## src/rtl/instr_seq_if.sv

```systemverilog
// ---------------------------------------------------------------------------
// instr_seq_if : bundle of all non-clock/reset signals of instr_seq.
//
//   instrIn/instrValid/instrReady : instruction handshake into the sequencer
//   rdDataA/rdDataB/opSelect      : operands and operation sent to the ALU
//   aluIn                         : combinational ALU result returned
//   wbValid/wbAddr/wbData         : register write-back report
//   errIllegal                    : illegal-opcode pulse
//   retired                       : count of written-back instructions
//
// Modports: slave  = the sequencer (instr_seq)
//           master = the environment (instruction source + ALU)
// ---------------------------------------------------------------------------
interface instr_seq_if #(
    parameter int DATA_W     = 16,
    parameter int REG_ADDR_W = 3
);
    logic [DATA_W-1:0]     instrIn;
    logic                  instrValid;
    logic                  instrReady;
    logic [DATA_W-1:0]     rdDataA;
    logic [DATA_W-1:0]     rdDataB;
    logic [1:0]            opSelect;
    logic [DATA_W-1:0]     aluIn;
    logic                  wbValid;
    logic [REG_ADDR_W-1:0] wbAddr;
    logic [DATA_W-1:0]     wbData;
    logic                  errIllegal;
    logic [DATA_W-1:0]     retired;

    modport master (
        output instrIn, instrValid, aluIn,
        input  instrReady, rdDataA, rdDataB, opSelect,
               wbValid, wbAddr, wbData, errIllegal, retired
    );

    modport slave (
        input  instrIn, instrValid, aluIn,
        output instrReady, rdDataA, rdDataB, opSelect,
               wbValid, wbAddr, wbData, errIllegal, retired
    );
endinterface

```

## src/rtl/instr_seq.sv

```systemverilog
// ---------------------------------------------------------------------------
// instr_seq : four-state instruction sequencer with an 8 x 16-bit register
// file, driving an external combinational ALU.
//
// Ports:
//   clk   - single clock, rising edge
//   rstN  - asynchronous active-low reset
//   bus   - instr_seq_if.slave (handshake, ALU operands/result, write-back,
//           illegal-opcode pulse, retired counter)
//
// Instruction word: [15:13] op, [12:10] rd, [9:7] ra, [6:4] rb, [9:0] imm.
//   op 000 add, 001 sub, 010 nand, 011 pass B, 100 LDI, 101-111 illegal.
//
// Sequence: IDLE -> DECODE -> EXEC -> WB -> IDLE (illegal ops: DECODE -> IDLE).
//
// Optional feature: define INSTR_SEQ_ZERO_REG_EN to hard-wire R0 to zero.
// ---------------------------------------------------------------------------
module instr_seq #(
    parameter int DATA_W     = 16,
    parameter int REG_ADDR_W = 3
) (
    input  logic       clk,
    input  logic       rstN,
    instr_seq_if.slave bus
);
    localparam int NUM_REGS = 1 << REG_ADDR_W;
    localparam int IMM_W    = 10;

    typedef enum logic [1:0] {IDLE, DECODE, EXEC, WB} state_t;

    state_t state_q, state_d;

    logic [DATA_W-1:0]     instr_q;
    logic [DATA_W-1:0]     regs [NUM_REGS];
    logic [DATA_W-1:0]     rd_data_a_q;
    logic [DATA_W-1:0]     rd_data_b_q;
    logic [1:0]            op_select_q;
    logic [DATA_W-1:0]     result_q;
    logic [REG_ADDR_W-1:0] wb_addr_q;
    logic                  wb_valid_q;
    logic                  err_illegal_q;
    logic [DATA_W-1:0]     retired_q;

    logic [2:0]            op;
    logic [REG_ADDR_W-1:0] rd, ra, rb;
    logic [IMM_W-1:0]      imm;
    logic                  is_alu_op;
    logic                  is_ldi;
    logic                  reg_we;

    function automatic logic signed [DATA_W-1:0] sext_imm(input logic [IMM_W-1:0] v);
        return {{(DATA_W-IMM_W){v[IMM_W-1]}}, v};
    endfunction

    // Instruction fields come from the captured word, so they stay stable
    // through DECODE, EXEC and WB.
    assign op        = instr_q[15:13];
    assign rd        = instr_q[12:10];
    assign ra        = instr_q[9:7];
    assign rb        = instr_q[6:4];
    assign imm       = instr_q[9:0];
    assign is_alu_op = (op[2] == 1'b0);
    assign is_ldi    = (op == 3'b100);

`ifdef INSTR_SEQ_ZERO_REG_EN
    // R0 is reset to zero and never written, so it always reads zero; the
    // write-back report and retired count are unaffected.
    assign reg_we = (state_q == WB) && (rd != '0);
`else
    assign reg_we = (state_q == WB);
`endif

    always_ff @(posedge clk or negedge rstN) begin
        if (!rstN) begin
            state_q <= IDLE;
        end else begin
            state_q <= state_d;
        end
    end

    always_comb begin
        state_d = state_q;
        unique case (state_q)
            IDLE:    if (bus.instrValid) state_d = DECODE;
            DECODE:  state_d = (is_alu_op || is_ldi) ? EXEC : IDLE;
            EXEC:    state_d = WB;
            WB:      state_d = IDLE;
            default: state_d = IDLE;
        endcase
    end

    // Register file: written only on the WB -> IDLE edge, so a following
    // instruction's DECODE already sees the new value (no forwarding needed).
    always_ff @(posedge clk or negedge rstN) begin
        if (!rstN) begin
            for (int i = 0; i < NUM_REGS; i++) begin
                regs[i] <= '0;
            end
        end else if (reg_we) begin
            regs[rd] <= result_q;
        end
    end

    always_ff @(posedge clk or negedge rstN) begin
        if (!rstN) begin
            instr_q       <= '0;
            rd_data_a_q   <= '0;
            rd_data_b_q   <= '0;
            op_select_q   <= '0;
            result_q      <= '0;
            wb_addr_q     <= '0;
            wb_valid_q    <= 1'b0;
            err_illegal_q <= 1'b0;
            retired_q     <= '0;
        end else begin
            wb_valid_q    <= 1'b0;
            err_illegal_q <= 1'b0;
            unique case (state_q)
                IDLE: begin
                    if (bus.instrValid) instr_q <= bus.instrIn;
                end
                DECODE: begin
                    if (is_alu_op) begin
                        rd_data_a_q <= regs[ra];
                        rd_data_b_q <= regs[rb];
                        op_select_q <= op[1:0];
                    end else if (is_ldi) begin
                        // LDI goes through the ALU as "pass B"; A is left alone.
                        rd_data_b_q <= sext_imm(imm);
                        op_select_q <= 2'b11;
                    end else begin
                        err_illegal_q <= 1'b1;
                    end
                end
                EXEC: begin
                    // result_q doubles as wbData, so it holds between writes.
                    result_q   <= bus.aluIn;
                    wb_addr_q  <= rd;
                    wb_valid_q <= 1'b1;
                end
                WB: begin
                    retired_q <= retired_q + DATA_W'(1);
                end
                default: ;
            endcase
        end
    end

    assign bus.instrReady = (state_q == IDLE);
    assign bus.rdDataA    = rd_data_a_q;
    assign bus.rdDataB    = rd_data_b_q;
    assign bus.opSelect   = op_select_q;
    assign bus.wbValid    = wb_valid_q;
    assign bus.wbAddr     = wb_addr_q;
    assign bus.wbData     = result_q;
    assign bus.errIllegal = err_illegal_q;
    assign bus.retired    = retired_q;

endmodule

```

## src/flat_wrapper.sv

```systemverilog
// flat-port wrapper written by rule: the top's interface ports become plain ports
module instr_seq_flat 
#(
    parameter int DATA_W     = 16,
    parameter int REG_ADDR_W = 3
)
  (clk, rstN, bus_instrIn, bus_instrValid, bus_aluIn, bus_instrReady, bus_rdDataA, bus_rdDataB, bus_opSelect, bus_wbValid, bus_wbAddr, bus_wbData, bus_errIllegal, bus_retired);
  instr_seq_if #(.DATA_W(DATA_W), .REG_ADDR_W(REG_ADDR_W)) bus_i ();
  input  logic clk;
  input  logic rstN;
  input wire logic [$bits(bus_i.instrIn)-1:0] bus_instrIn;
  input wire logic [$bits(bus_i.instrValid)-1:0] bus_instrValid;
  input wire logic [$bits(bus_i.aluIn)-1:0] bus_aluIn;
  output wire logic [$bits(bus_i.instrReady)-1:0] bus_instrReady;
  output wire logic [$bits(bus_i.rdDataA)-1:0] bus_rdDataA;
  output wire logic [$bits(bus_i.rdDataB)-1:0] bus_rdDataB;
  output wire logic [$bits(bus_i.opSelect)-1:0] bus_opSelect;
  output wire logic [$bits(bus_i.wbValid)-1:0] bus_wbValid;
  output wire logic [$bits(bus_i.wbAddr)-1:0] bus_wbAddr;
  output wire logic [$bits(bus_i.wbData)-1:0] bus_wbData;
  output wire logic [$bits(bus_i.errIllegal)-1:0] bus_errIllegal;
  output wire logic [$bits(bus_i.retired)-1:0] bus_retired;
  assign bus_i.instrIn = bus_instrIn;
  assign bus_i.instrValid = bus_instrValid;
  assign bus_i.aluIn = bus_aluIn;
  assign bus_instrReady = bus_i.instrReady;
  assign bus_rdDataA = bus_i.rdDataA;
  assign bus_rdDataB = bus_i.rdDataB;
  assign bus_opSelect = bus_i.opSelect;
  assign bus_wbValid = bus_i.wbValid;
  assign bus_wbAddr = bus_i.wbAddr;
  assign bus_wbData = bus_i.wbData;
  assign bus_errIllegal = bus_i.errIllegal;
  assign bus_retired = bus_i.retired;
  instr_seq #(.DATA_W(DATA_W), .REG_ADDR_W(REG_ADDR_W)) u_core (.clk(clk), .rstN(rstN), .bus(bus_i));
endmodule
```

## config.mk

```make
export PLATFORM = asap7
export DESIGN_NAME = instr_seq_flat
export DESIGN_NICKNAME = d
export VERILOG_FILES = /design/src/rtl/instr_seq_if.sv /design/src/rtl/instr_seq.sv /design/src/flat_wrapper.sv
export SDC_FILE = /design/constraint.sdc
export NUM_CORES = 1
export LEC_CHECK = 0
export BUFFER_PORTS_ARGS = -buffer_cell BUFx3_ASAP7_75t_R
export CORE_MARGIN = 0.5
export CORE_UTILIZATION = 30
export CORNER = TC
export DETAILED_ROUTE_END_ITERATION = 16
export PLACE_DENSITY_LB_ADDON = 0.05
export RECOVER_POWER = 100
export SYNTH_ARGS = -nofsm -noshare
export SYNTH_HDL_FRONTEND = slang
export SYNTH_SLANG_ARGS = --single-unit
```

## constraint.sdc

```tcl
# times in ps, capacitances in fF
create_clock -name clk -period 350 [get_ports clk]
set_input_delay 0 -clock clk [delete_from_list [all_inputs] [get_ports clk]]
set_output_delay 0 -clock clk [all_outputs]
set_load 5 [all_outputs]
```

## asap7_excerpts/config.mk

```make
# Some lines of asap7/config.mk
# The design's config.mk overrides what is set with ?=.
export DONT_USE_CELLS          = *x1p*_ASAP7* *xp*_ASAP7*
export DONT_USE_CELLS          += SDF* ICG*
export MIN_ROUTING_LAYER       ?= M2
export MIN_CLK_ROUTING_LAYER   ?= M4
export MAX_ROUTING_LAYER       ?= M7
```

## asap7_excerpts/tech.lef

```lef
# Some lines of asap7/lef/asap7_tech_1x_201209.lef
LAYER M1
  TYPE ROUTING ;
  DIRECTION VERTICAL ;
  PITCH 0.036 ;
  WIDTH 0.018 ;
END M1
LAYER M2
  TYPE ROUTING ;
  DIRECTION HORIZONTAL ;
  WIDTH 0.018 ;
  PITCH 0.045 0.036 ;
END M2
LAYER M3
  TYPE ROUTING ;
  DIRECTION VERTICAL ;
  PITCH 0.036 ;
  WIDTH 0.018 ;
END M3
LAYER M4
  TYPE ROUTING ;
  DIRECTION HORIZONTAL ;
  PITCH 0.048 ;
  WIDTH 0.024 ;
END M4
LAYER M5
  TYPE ROUTING ;
  DIRECTION VERTICAL ;
  PITCH 0.048 ;
  WIDTH 0.024 ;
END M5
LAYER M6
  TYPE ROUTING ;
  DIRECTION HORIZONTAL ;
  PITCH 0.064 ;
  WIDTH 0.032 ;
END M6
LAYER M7
  TYPE ROUTING ;
  DIRECTION VERTICAL ;
  PITCH 0.064 ;
  WIDTH 0.032 ;
  TYPE ROUTING ;
  DIRECTION VERTICAL ;
END M7
# Some lines of asap7/lef/asap7sc7p5t_28_R_1x_220121a.lef
SITE asap7sc7p5t
  CLASS CORE ;
  SIZE 0.054 BY 0.270 ;
END asap7sc7p5t
```

## asap7_excerpts/setRC.tcl

```tcl
# Some lines of asap7/setRC.tcl
# Resistance in kohm and capacitance in fF, per um of wire. Final timing uses extracted values instead.
set_layer_rc -layer M2 -resistance 4.62311E-02 -capacitance 1.84542E-01
set_layer_rc -layer M3 -resistance 3.63251E-02 -capacitance 1.53955E-01
set_layer_rc -layer M4 -resistance 2.03083E-02 -capacitance 1.89434E-01
set_layer_rc -layer M5 -resistance 1.93005E-02 -capacitance 1.71593E-01
set_layer_rc -layer M6 -resistance 1.18619E-02 -capacitance 1.76146E-01
set_layer_rc -layer M7 -resistance 1.25311E-02 -capacitance 1.47030E-01
set_wire_rc -signal -resistance 3.23151E-02 -capacitance 1.73323E-01
set_wire_rc -clock -resistance 5.13971E-02 -capacitance 1.44549E-01
```

## asap7_excerpts/cells.lib

```liberty
/* An excerpt, not the whole library; the values are those that the flow read. Cells: for some kinds
   of gate, the type with the most total area after synthesis. It also covers part of the worst
   setup path after layout. Delay tables are given for some arcs of that path. Where several tables
   fit an arc's edges, the slowest sets its delay; tables that set no delay on this path are left
   out. Units and nominal conditions, the same in each file, are given once. Other cells, attributes
   and tables are omitted. */
/* asap7/lib/NLDM/asap7sc7p5t_AO_RVT_TT_nldm_211120.lib.gz */
library (asap7sc7p5t_AO_RVT_TT_nldm_211120) {
  delay_model : table_lookup;
  capacitive_load_unit (1,ff);
  leakage_power_unit : "1pW";
  time_unit : "1ps";
  voltage_unit : "1V";
  input_threshold_pct_fall : 50;
  input_threshold_pct_rise : 50;
  nom_temperature : 25;
  nom_voltage : 0.7;
  output_threshold_pct_fall : 50;
  output_threshold_pct_rise : 50;
  slew_lower_threshold_pct_fall : 10;
  slew_lower_threshold_pct_rise : 10;
  slew_upper_threshold_pct_fall : 90;
  slew_upper_threshold_pct_rise : 90;
  operating_conditions (PVT_0P7V_25C) {
    process : 1;
    temperature : 25;
    voltage : 0.7;
  }
  cell (AO21x1_ASAP7_75t_R) {
    area : 0.08748;
    leakage_power () {
      value : 121.333;
    }
    pin (Y) {
      direction : output;
      function : "(A1 * A2) + (B)";
    }
    pin (A1) {
      direction : input;
      capacitance : 0.556025;
    }
    pin (A2) {
      direction : input;
      capacitance : 0.57002;
    }
    pin (B) {
      direction : input;
      capacitance : 0.570737;
    }
  }
}
/* asap7/lib/NLDM/asap7sc7p5t_INVBUF_RVT_TT_nldm_220122.lib.gz */
library (asap7sc7p5t_INVBUF_RVT_TT_nldm_211120) {
  lu_table_template (delay_template_7x7_x1) {
    variable_1 : input_net_transition;
    variable_2 : total_output_net_capacitance;
  }
  cell (BUFx2_ASAP7_75t_R) {
    area : 0.0729;
    pin (Y) {
      direction : output;
      function : "A";
      timing () {
        related_pin : "A";
        timing_sense : positive_unate;
        timing_type : combinational;
        cell_rise (delay_template_7x7_x1) {
          index_1 ("5, 10, 20, 40, 80, 160, 320");
          index_2 ("1.44, 2.88, 5.76, 11.52, 23.04, 46.08, 92.16");
          values ( \
            "17.1391, 20.4947, 26.5415, 38.1179, 60.9729, 106.576, 197.685", \
            "18.9382, 22.2233, 28.3809, 39.8884, 62.7182, 108.327, 199.436", \
            "22.2077, 25.515, 31.5351, 43.0399, 65.9169, 111.526, 202.637", \
            "27.6291, 31.04, 37.1229, 48.6769, 71.4952, 117.088, 208.215", \
            "34.9755, 38.488, 44.615, 56.2311, 79.1033, 124.755, 215.846", \
            "44.65, 48.4698, 54.6971, 66.3408, 89.2373, 135.164, 226.117", \
            "56.8816, 61.3067, 67.9985, 79.7046, 102.412, 148.057, 239.265" \
          );
        }
      }
    }
    pin (A) {
      direction : input;
      capacitance : 0.534279;
    }
  }
}
/* asap7/lib/NLDM/asap7sc7p5t_OA_RVT_TT_nldm_211120.lib.gz */
library (asap7sc7p5t_OA_RVT_TT_nldm_211120) {
  lu_table_template (delay_template_7x7_x1) {
    variable_1 : input_net_transition;
    variable_2 : total_output_net_capacitance;
  }
  cell (OA211x2_ASAP7_75t_R) {
    area : 0.11664;
    pin (Y) {
      direction : output;
      function : "(A1 * B * C) + (A2 * B * C)";
      timing () {
        related_pin : "B";
        timing_sense : positive_unate;
        timing_type : combinational;
        when : "(A1 * A2 * C)";
        cell_fall (delay_template_7x7_x1) {
          index_1 ("5, 10, 20, 40, 80, 160, 320");
          index_2 ("1.44, 2.88, 5.76, 11.52, 23.04, 46.08, 92.16");
          values ( \
            "35.09, 39.0991, 45.5272, 56.2338, 75.6081, 113.393, 188.486", \
            "36.8354, 40.8781, 47.2683, 57.9714, 77.4708, 115.231, 190.341", \
            "40.1358, 44.159, 50.5925, 61.3056, 80.8182, 118.601, 193.693", \
            "47.7278, 51.6978, 58.1822, 68.9126, 88.4301, 126.244, 201.343", \
            "61.6576, 65.7377, 72.195, 82.9658, 102.491, 140.269, 215.308", \
            "82.877, 87.5061, 94.5731, 105.796, 125.486, 163.275, 238.28", \
            "113.474, 118.779, 126.622, 138.773, 158.961, 196.839, 271.905" \
          );
        }
      }
    }
    pin (A1) {
      direction : input;
      capacitance : 0.488092;
    }
    pin (A2) {
      direction : input;
      capacitance : 0.516908;
    }
    pin (B) {
      direction : input;
      capacitance : 0.393812;
    }
    pin (C) {
      direction : input;
      capacitance : 0.404454;
    }
  }
  cell (OA21x2_ASAP7_75t_R) {
    area : 0.10206;
    leakage_power () {
      value : 177.822;
    }
    pin (Y) {
      direction : output;
      function : "(A1 * B) + (A2 * B)";
    }
    pin (A1) {
      direction : input;
      capacitance : 0.554684;
    }
    pin (A2) {
      direction : input;
      capacitance : 0.584891;
    }
    pin (B) {
      direction : input;
      capacitance : 0.572654;
    }
  }
}
/* asap7/lib/NLDM/asap7sc7p5t_SEQ_RVT_TT_nldm_220123.lib */
library (asap7sc7p5t_SEQ_RVT_TT_nldm_220123) {
  cell (DFFASRHQNx1_ASAP7_75t_R) {
    area : 0.37908;
    leakage_power () {
      value : 288.555;
    }
    pin (QN) {
      direction : output;
      function : "IQN";
    }
    pin (CLK) {
      direction : input;
      capacitance : 0.462899;
    }
    pin (D) {
      direction : input;
      capacitance : 0.561679;
    }
    pin (RESETN) {
      direction : input;
      capacitance : 0.73979;
    }
    pin (SETN) {
      direction : input;
      capacitance : 1.07945;
    }
    ff (IQN,IQNN) {
      clear : "!SETN";
      clocked_on : "CLK";
      next_state : "!D";
      preset : "!RESETN";
    }
  }
}
/* asap7/lib/NLDM/asap7sc7p5t_SIMPLE_RVT_TT_nldm_211120.lib.gz */
library (asap7sc7p5t_SIMPLE_RVT_TT_nldm_211120) {
  cell (NAND2x1_ASAP7_75t_R) {
    area : 0.08748;
    leakage_power () {
      value : 91.2355;
    }
    pin (Y) {
      direction : output;
      function : "(!A) + (!B)";
    }
    pin (A) {
      direction : input;
      capacitance : 0.990183;
    }
    pin (B) {
      direction : input;
      capacitance : 0.990331;
    }
  }
}
```

The excerpt's cells in the synthesized netlist.
Instances and area: DFFASRHQNx1 (number 217, area 82.260 um2); NAND2x1 (number 261, area 22.832 um2); OA21x2 (number 175, area 17.860 um2); OA211x2 (number 74, area 8.631 um2); AO21x1 (number 79, area 6.911 um2); BUFx2 (number 86, area 6.269 um2); types not in the excerpt (23) (number 355, area 31.026 um2); all cells (number 1247, area 175.791 um2).

Cell delays on the worst setup path of the routed design. Extracted parasitics: loads include the wires, and delays are computed at the effective capacitance, not at the whole load.

Path kind: register to register. Clock arrival at the launching flip-flop: 87.0 ps.

Arcs: DFFASRHQNx1 (pins CLK->QN, edge in and out rise->rise, input wire delay 0.0 ps, input slew 14.3 ps, output load 1.24 fF, cell delay 58.2 ps, output arrival 145.2 ps); BUFx2 (pins A->Y, edge in and out rise->rise, input wire delay 0.1 ps, input slew 24.1 ps, output load 11.63 fF, cell delay 43.6 ps, output arrival 188.8 ps); INVx1 (pins A->Y, edge in and out rise->fall, input wire delay 1.8 ps, input slew 57.7 ps, output load 4.01 fF, cell delay 33.0 ps, output arrival 223.6 ps); OR3x1 (pins A->Y, edge in and out fall->fall, input wire delay 0.3 ps, input slew 40.8 ps, output load 3.17 fF, cell delay 45.7 ps, output arrival 269.6 ps); BUFx3 (pins A->Y, edge in and out fall->fall, input wire delay 0.6 ps, input slew 29.6 ps, output load 13.09 fF, cell delay 37.3 ps, output arrival 307.6 ps); OR5x1 (pins C->Y, edge in and out fall->fall, input wire delay 3.5 ps, input slew 38.6 ps, output load 0.42 fF, cell delay 47.8 ps, output arrival 358.9 ps); OA211x2 (pins B->Y, edge in and out fall->fall, input wire delay 0.0 ps, input slew 15.6 ps, output load 0.61 fF, cell delay 36.4 ps, output arrival 395.3 ps).

Arrival: 395.3 ps. Required time: 425.1 ps. Path slack: 29.7 ps.

==> results.md <==
* Vias in the first global route at about 11000
* Total GRT Usage at 0.0949
* Global-route wire length before repair at between 7000 and 8000 um
* # IOs at approximately 110
* Fillers at between 2000 and 3000
* Setup TNS at 0 ps
* Layout cell share with drive strength beyond 1 at 0.386
* Violated checks: slew limit
* Number of cell rows at 89
* Clock Sink Count at 217
* CP Max Fanout at 16
* WL final at around 5000 um
* Worst path bufs/invs at 3
* Final Slew Violations at a little under 90
* Via-to-Cell Ratio at roughly 7.0
* Hold Path Class: primary input to flop
* Root Buffer: BUFx8
* Final worst-path cycle share at 0.915
* CP endpoint kind: flop
* Clock Path Buffers at 3
* Worst-margin pin slew at 384 ps
* Leakage at ~140 nW
* Min Tclk post-route at 320 ps
* Mapped Avg Cell Area at roughly 0.14 sq um
* Pwr/cell area at 22500 nW/um^2
* Syn-to-layout area delta at 23.0%
* Cell family with most CP delay: buffers and inverters
* Ys Warns at 1
* Startpoint types: flop
* Mapped Area at 176 sq um
* Hold Path Cell Cnt at 7
* Post-synthesis adder-cell area fraction at 0
* Die X at between 20 and 30 um
* Initial drt markers at ~240
* Setup bufs post-CTS at 0
* Largest family of logic cells by synthesized area: compound AO/OA/AOI/OAI gates
* Max VDD drop at 5030 uV
* CTS tree: built
* Final setup vio count at 0
* Maxcap violations at 0
* Final #Nets at ~1800
* Crit path max-delay cell type: DFFASRHQNx1
* Fin area at approximately 220 sq um
* Worst-path clk slew at 18 ps
* Status: complete, but fails checks
* WHS Endpoint: u_core.bus.wbData[5]$_DFFE_PN0P_
* Critical Path, Cell by Cell: BUFx2, INVx1, OR3x1, BUFx3, OR5x1, OA211x2
* Simple-gate share of the synthesized area at 0.196
* Worst Clk Skew at between 10 and 15 ps
* WP data required at ~430 ps
* Multi-input logic area at between 80 and 90 sq um
* Complex-gate fraction of the synthesized area at 0.249
* CP Class: flop to flop
* Initial cell density of the core at 0.303
* Sequential area share after synthesis at 0.468
* Routed Antenna Nets at 0
* Reg-to-Reg Start: u_core.state_q[1]$_DFFE_PN0P_
* Max Freq at approximately 3100 MHz
* Final Hold Fails at 0
* Yosys cell types at 29
* Slew margin rel. at -0.199
* Placed wire-length estimate at ~3300 um
* Post-synthesis cell count at 1247
* GRT overflow at 0
* Chip Height at about 25 um
* Via count at 13300
* Xor/xnor share of the synthesized area at 0.0112
* Core ar. at between 500 and 600 sq um
* Number of cells on the worst reg-to-reg path at 6
* Wire per inst at between 2 and 3 um
* Worst hold start: bus_aluIn[5]
* Reg2Reg Setup Slack at just under 30 ps
* Register area at 82.3 sq um
* CP peak stage delay at about 58 ps
* Drt pass-1 iters at 4
* Buffers on Ports at between 100 and 150
* Worst-skew pair later-pin latency at 90 ps
* CTS buffer count at 16
* RSZ-0062 raised after global routing: false
* Largest net degree at the start of global routing at 71
* Full die area at 635 sq um
* Drt drc at 0
* Ant. Diodes at 0
* Routability cong. at between 0.5 and 0.6
* Synth Register Bits at roughly 220
* Critical path arrival at 395 ps
* H-tree depth at 1
* Cell Area, Placed at 198 sq um
* FF-to-FF End: u_core.bus.rdDataB[5]$_DFFE_PN0P_
## what timing repair did
action	CTS	global route
gates resized for setup	0	0
hold buffers	171	0
hold endpoints to repair	214	0
## report_power, final
part           total, mW  switching, mW  internal (mW)
Combinational       2.60           1.35           1.25
Sequential          1.58          0.354           1.22
Clock              0.676          0.290          0.386
## layout by cell type, fill, tap and decap left out
cell           n
OR4x1          5
OR2x2          7
AOI22x1        2
AOI21x1        1
AO222x2        4
OAI21x1        9
BUFx3         49
NOR2x1        49
AND3x1         7
BUFx16f       13
DFFASRHQNx1  217
AND4x1         1
NAND2x1      261
BUFx8          9
OA31x2        25
OA21x2       175
CKINVDCx11     1
AO31x2         4
TIEHIx1      217
XNOR2x1        3
AO21x1        79
BUFx2        263
BUFx10         6
NOR3x1         2
OA211x2       74
AND2x2        15
OR3x1         34
CKINVDCx8      1
XNOR2x2        9
INVx1        150
BUFx6f        10
AO32x1        16
OR5x1          7
## registers in the layout (all words and copies together) (netlist names)
signal / cells
u_core.bus.wbValid: 1
u_core.instr_q: 16
u_core.bus.rdDataB: 16
u_core.bus.opSelect: 2
u_core.bus.retired: 16
u_core.regs: 128
u_core.bus.wbData: 16
u_core.bus.wbAddr: 3
u_core.state_q: 2
u_core.bus.rdDataA: 16
u_core.bus.errIllegal: 1
## worst max path at each step
stage,cells past startpoint,to,startpoint
6_report,6,u_core.bus.rdDataB[5]$_DFFE_PN0P_,u_core.state_q[1]$_DFFE_PN0P_
3_5_place_dp,6,u_core.bus.rdDataB[4]$_DFFE_PN0P_,u_core.state_q[1]$_DFFE_PN0P_
5_1_grt,6,u_core.bus.rdDataB[5]$_DFFE_PN0P_,u_core.state_q[1]$_DFFE_PN0P_
3_3_place_gp,6,u_core.bus.rdDataB[4]$_DFFE_PN0P_,u_core.state_q[1]$_DFFE_PN0P_
2_1_floorplan,6,u_core.bus.retired[15]$_DFFE_PN0P_,u_core.state_q[0]$_DFFE_PN0P_
4_1_cts,6,u_core.bus.rdDataB[4]$_DFFE_PN0P_,u_core.state_q[1]$_DFFE_PN0P_
## final cells by class
type,instances,area share
clock inverter,2,0.00324
multi-input combinational,789,0.371
timing repair buffer,324,0.118
tap,178,0.0240
clock buffer,26,0.0297
tie,217,0.0439
inverter,150,0.0303
sequential,217,0.380
## kinds of logic after synthesis
| kind of cell | Yosys count |
|---|---|
| and+or+nand+nor | 388 |
| AOI/OAI and AO/OA | 389 |
| other | 1 |
| buffers and inverters | 240 |
| DFF | 217 |
| xor gates and xnor gates | 12 |
## metrics by stage
stage / power (mW) / cells / utilization / worst slack [ps] / hold WS, ps
after floorplan: 3.60 / 1463 / - / 68.2 / -21.2
after global placement: 4.15 / 1704 / 0.342 / 50.6 / 5.77
after detailed placement: 4.15 / 1704 / 0.342 / 49.7 / 5.98
after CTS: 4.93 / 1903 / 0.376 / 38.0 / 8.23
after global routing: 5.05 / 1903 / 0.373 / 17.4 / 9.46
final: 4.86 / 1903 / 0.373 / 29.7 / 12.8
## synth_stat cells, drive strengths merged
cell,number,area (sq um)
AND2,15,1.31
AND3,7,0.612
AND4,1,0.102
AO21,79,6.91
AO222,4,0.700
AO31,4,0.933
AO32,16,1.87
AOI21,1,0.117
AOI22,2,0.292
BUF,90,6.74
DFFASRHQN,217,82.3
INV,150,6.56
NAND2,261,22.8
NOR2,49,4.29
NOR3,2,0.321
OA21,175,17.9
OA211,74,8.63
OA31,25,5.47
OAI21,9,1.05
OR2,7,0.612
OR3,34,2.97
OR4,5,0.525
OR5,7,0.816
TIEHI,1,0.0437
XNOR2,12,1.97
## tightest hold or removal path: cells and delay by family
| family | cells | cell delay, ps |
|---|---|---|
| buf+inv | 6 | 98 |
| compound gates | 1 | 19 |
## metal layers
layer,vias up,wire (um),GRT usage
M1,4836,-,-
M5,0,86,0.0116
M4,79,231,0.0159
M7,-,0,0
M2,7855,2370,0.251
M6,0,0,0
M3,527,2380,0.185
(Power assumes the default switching activity.)
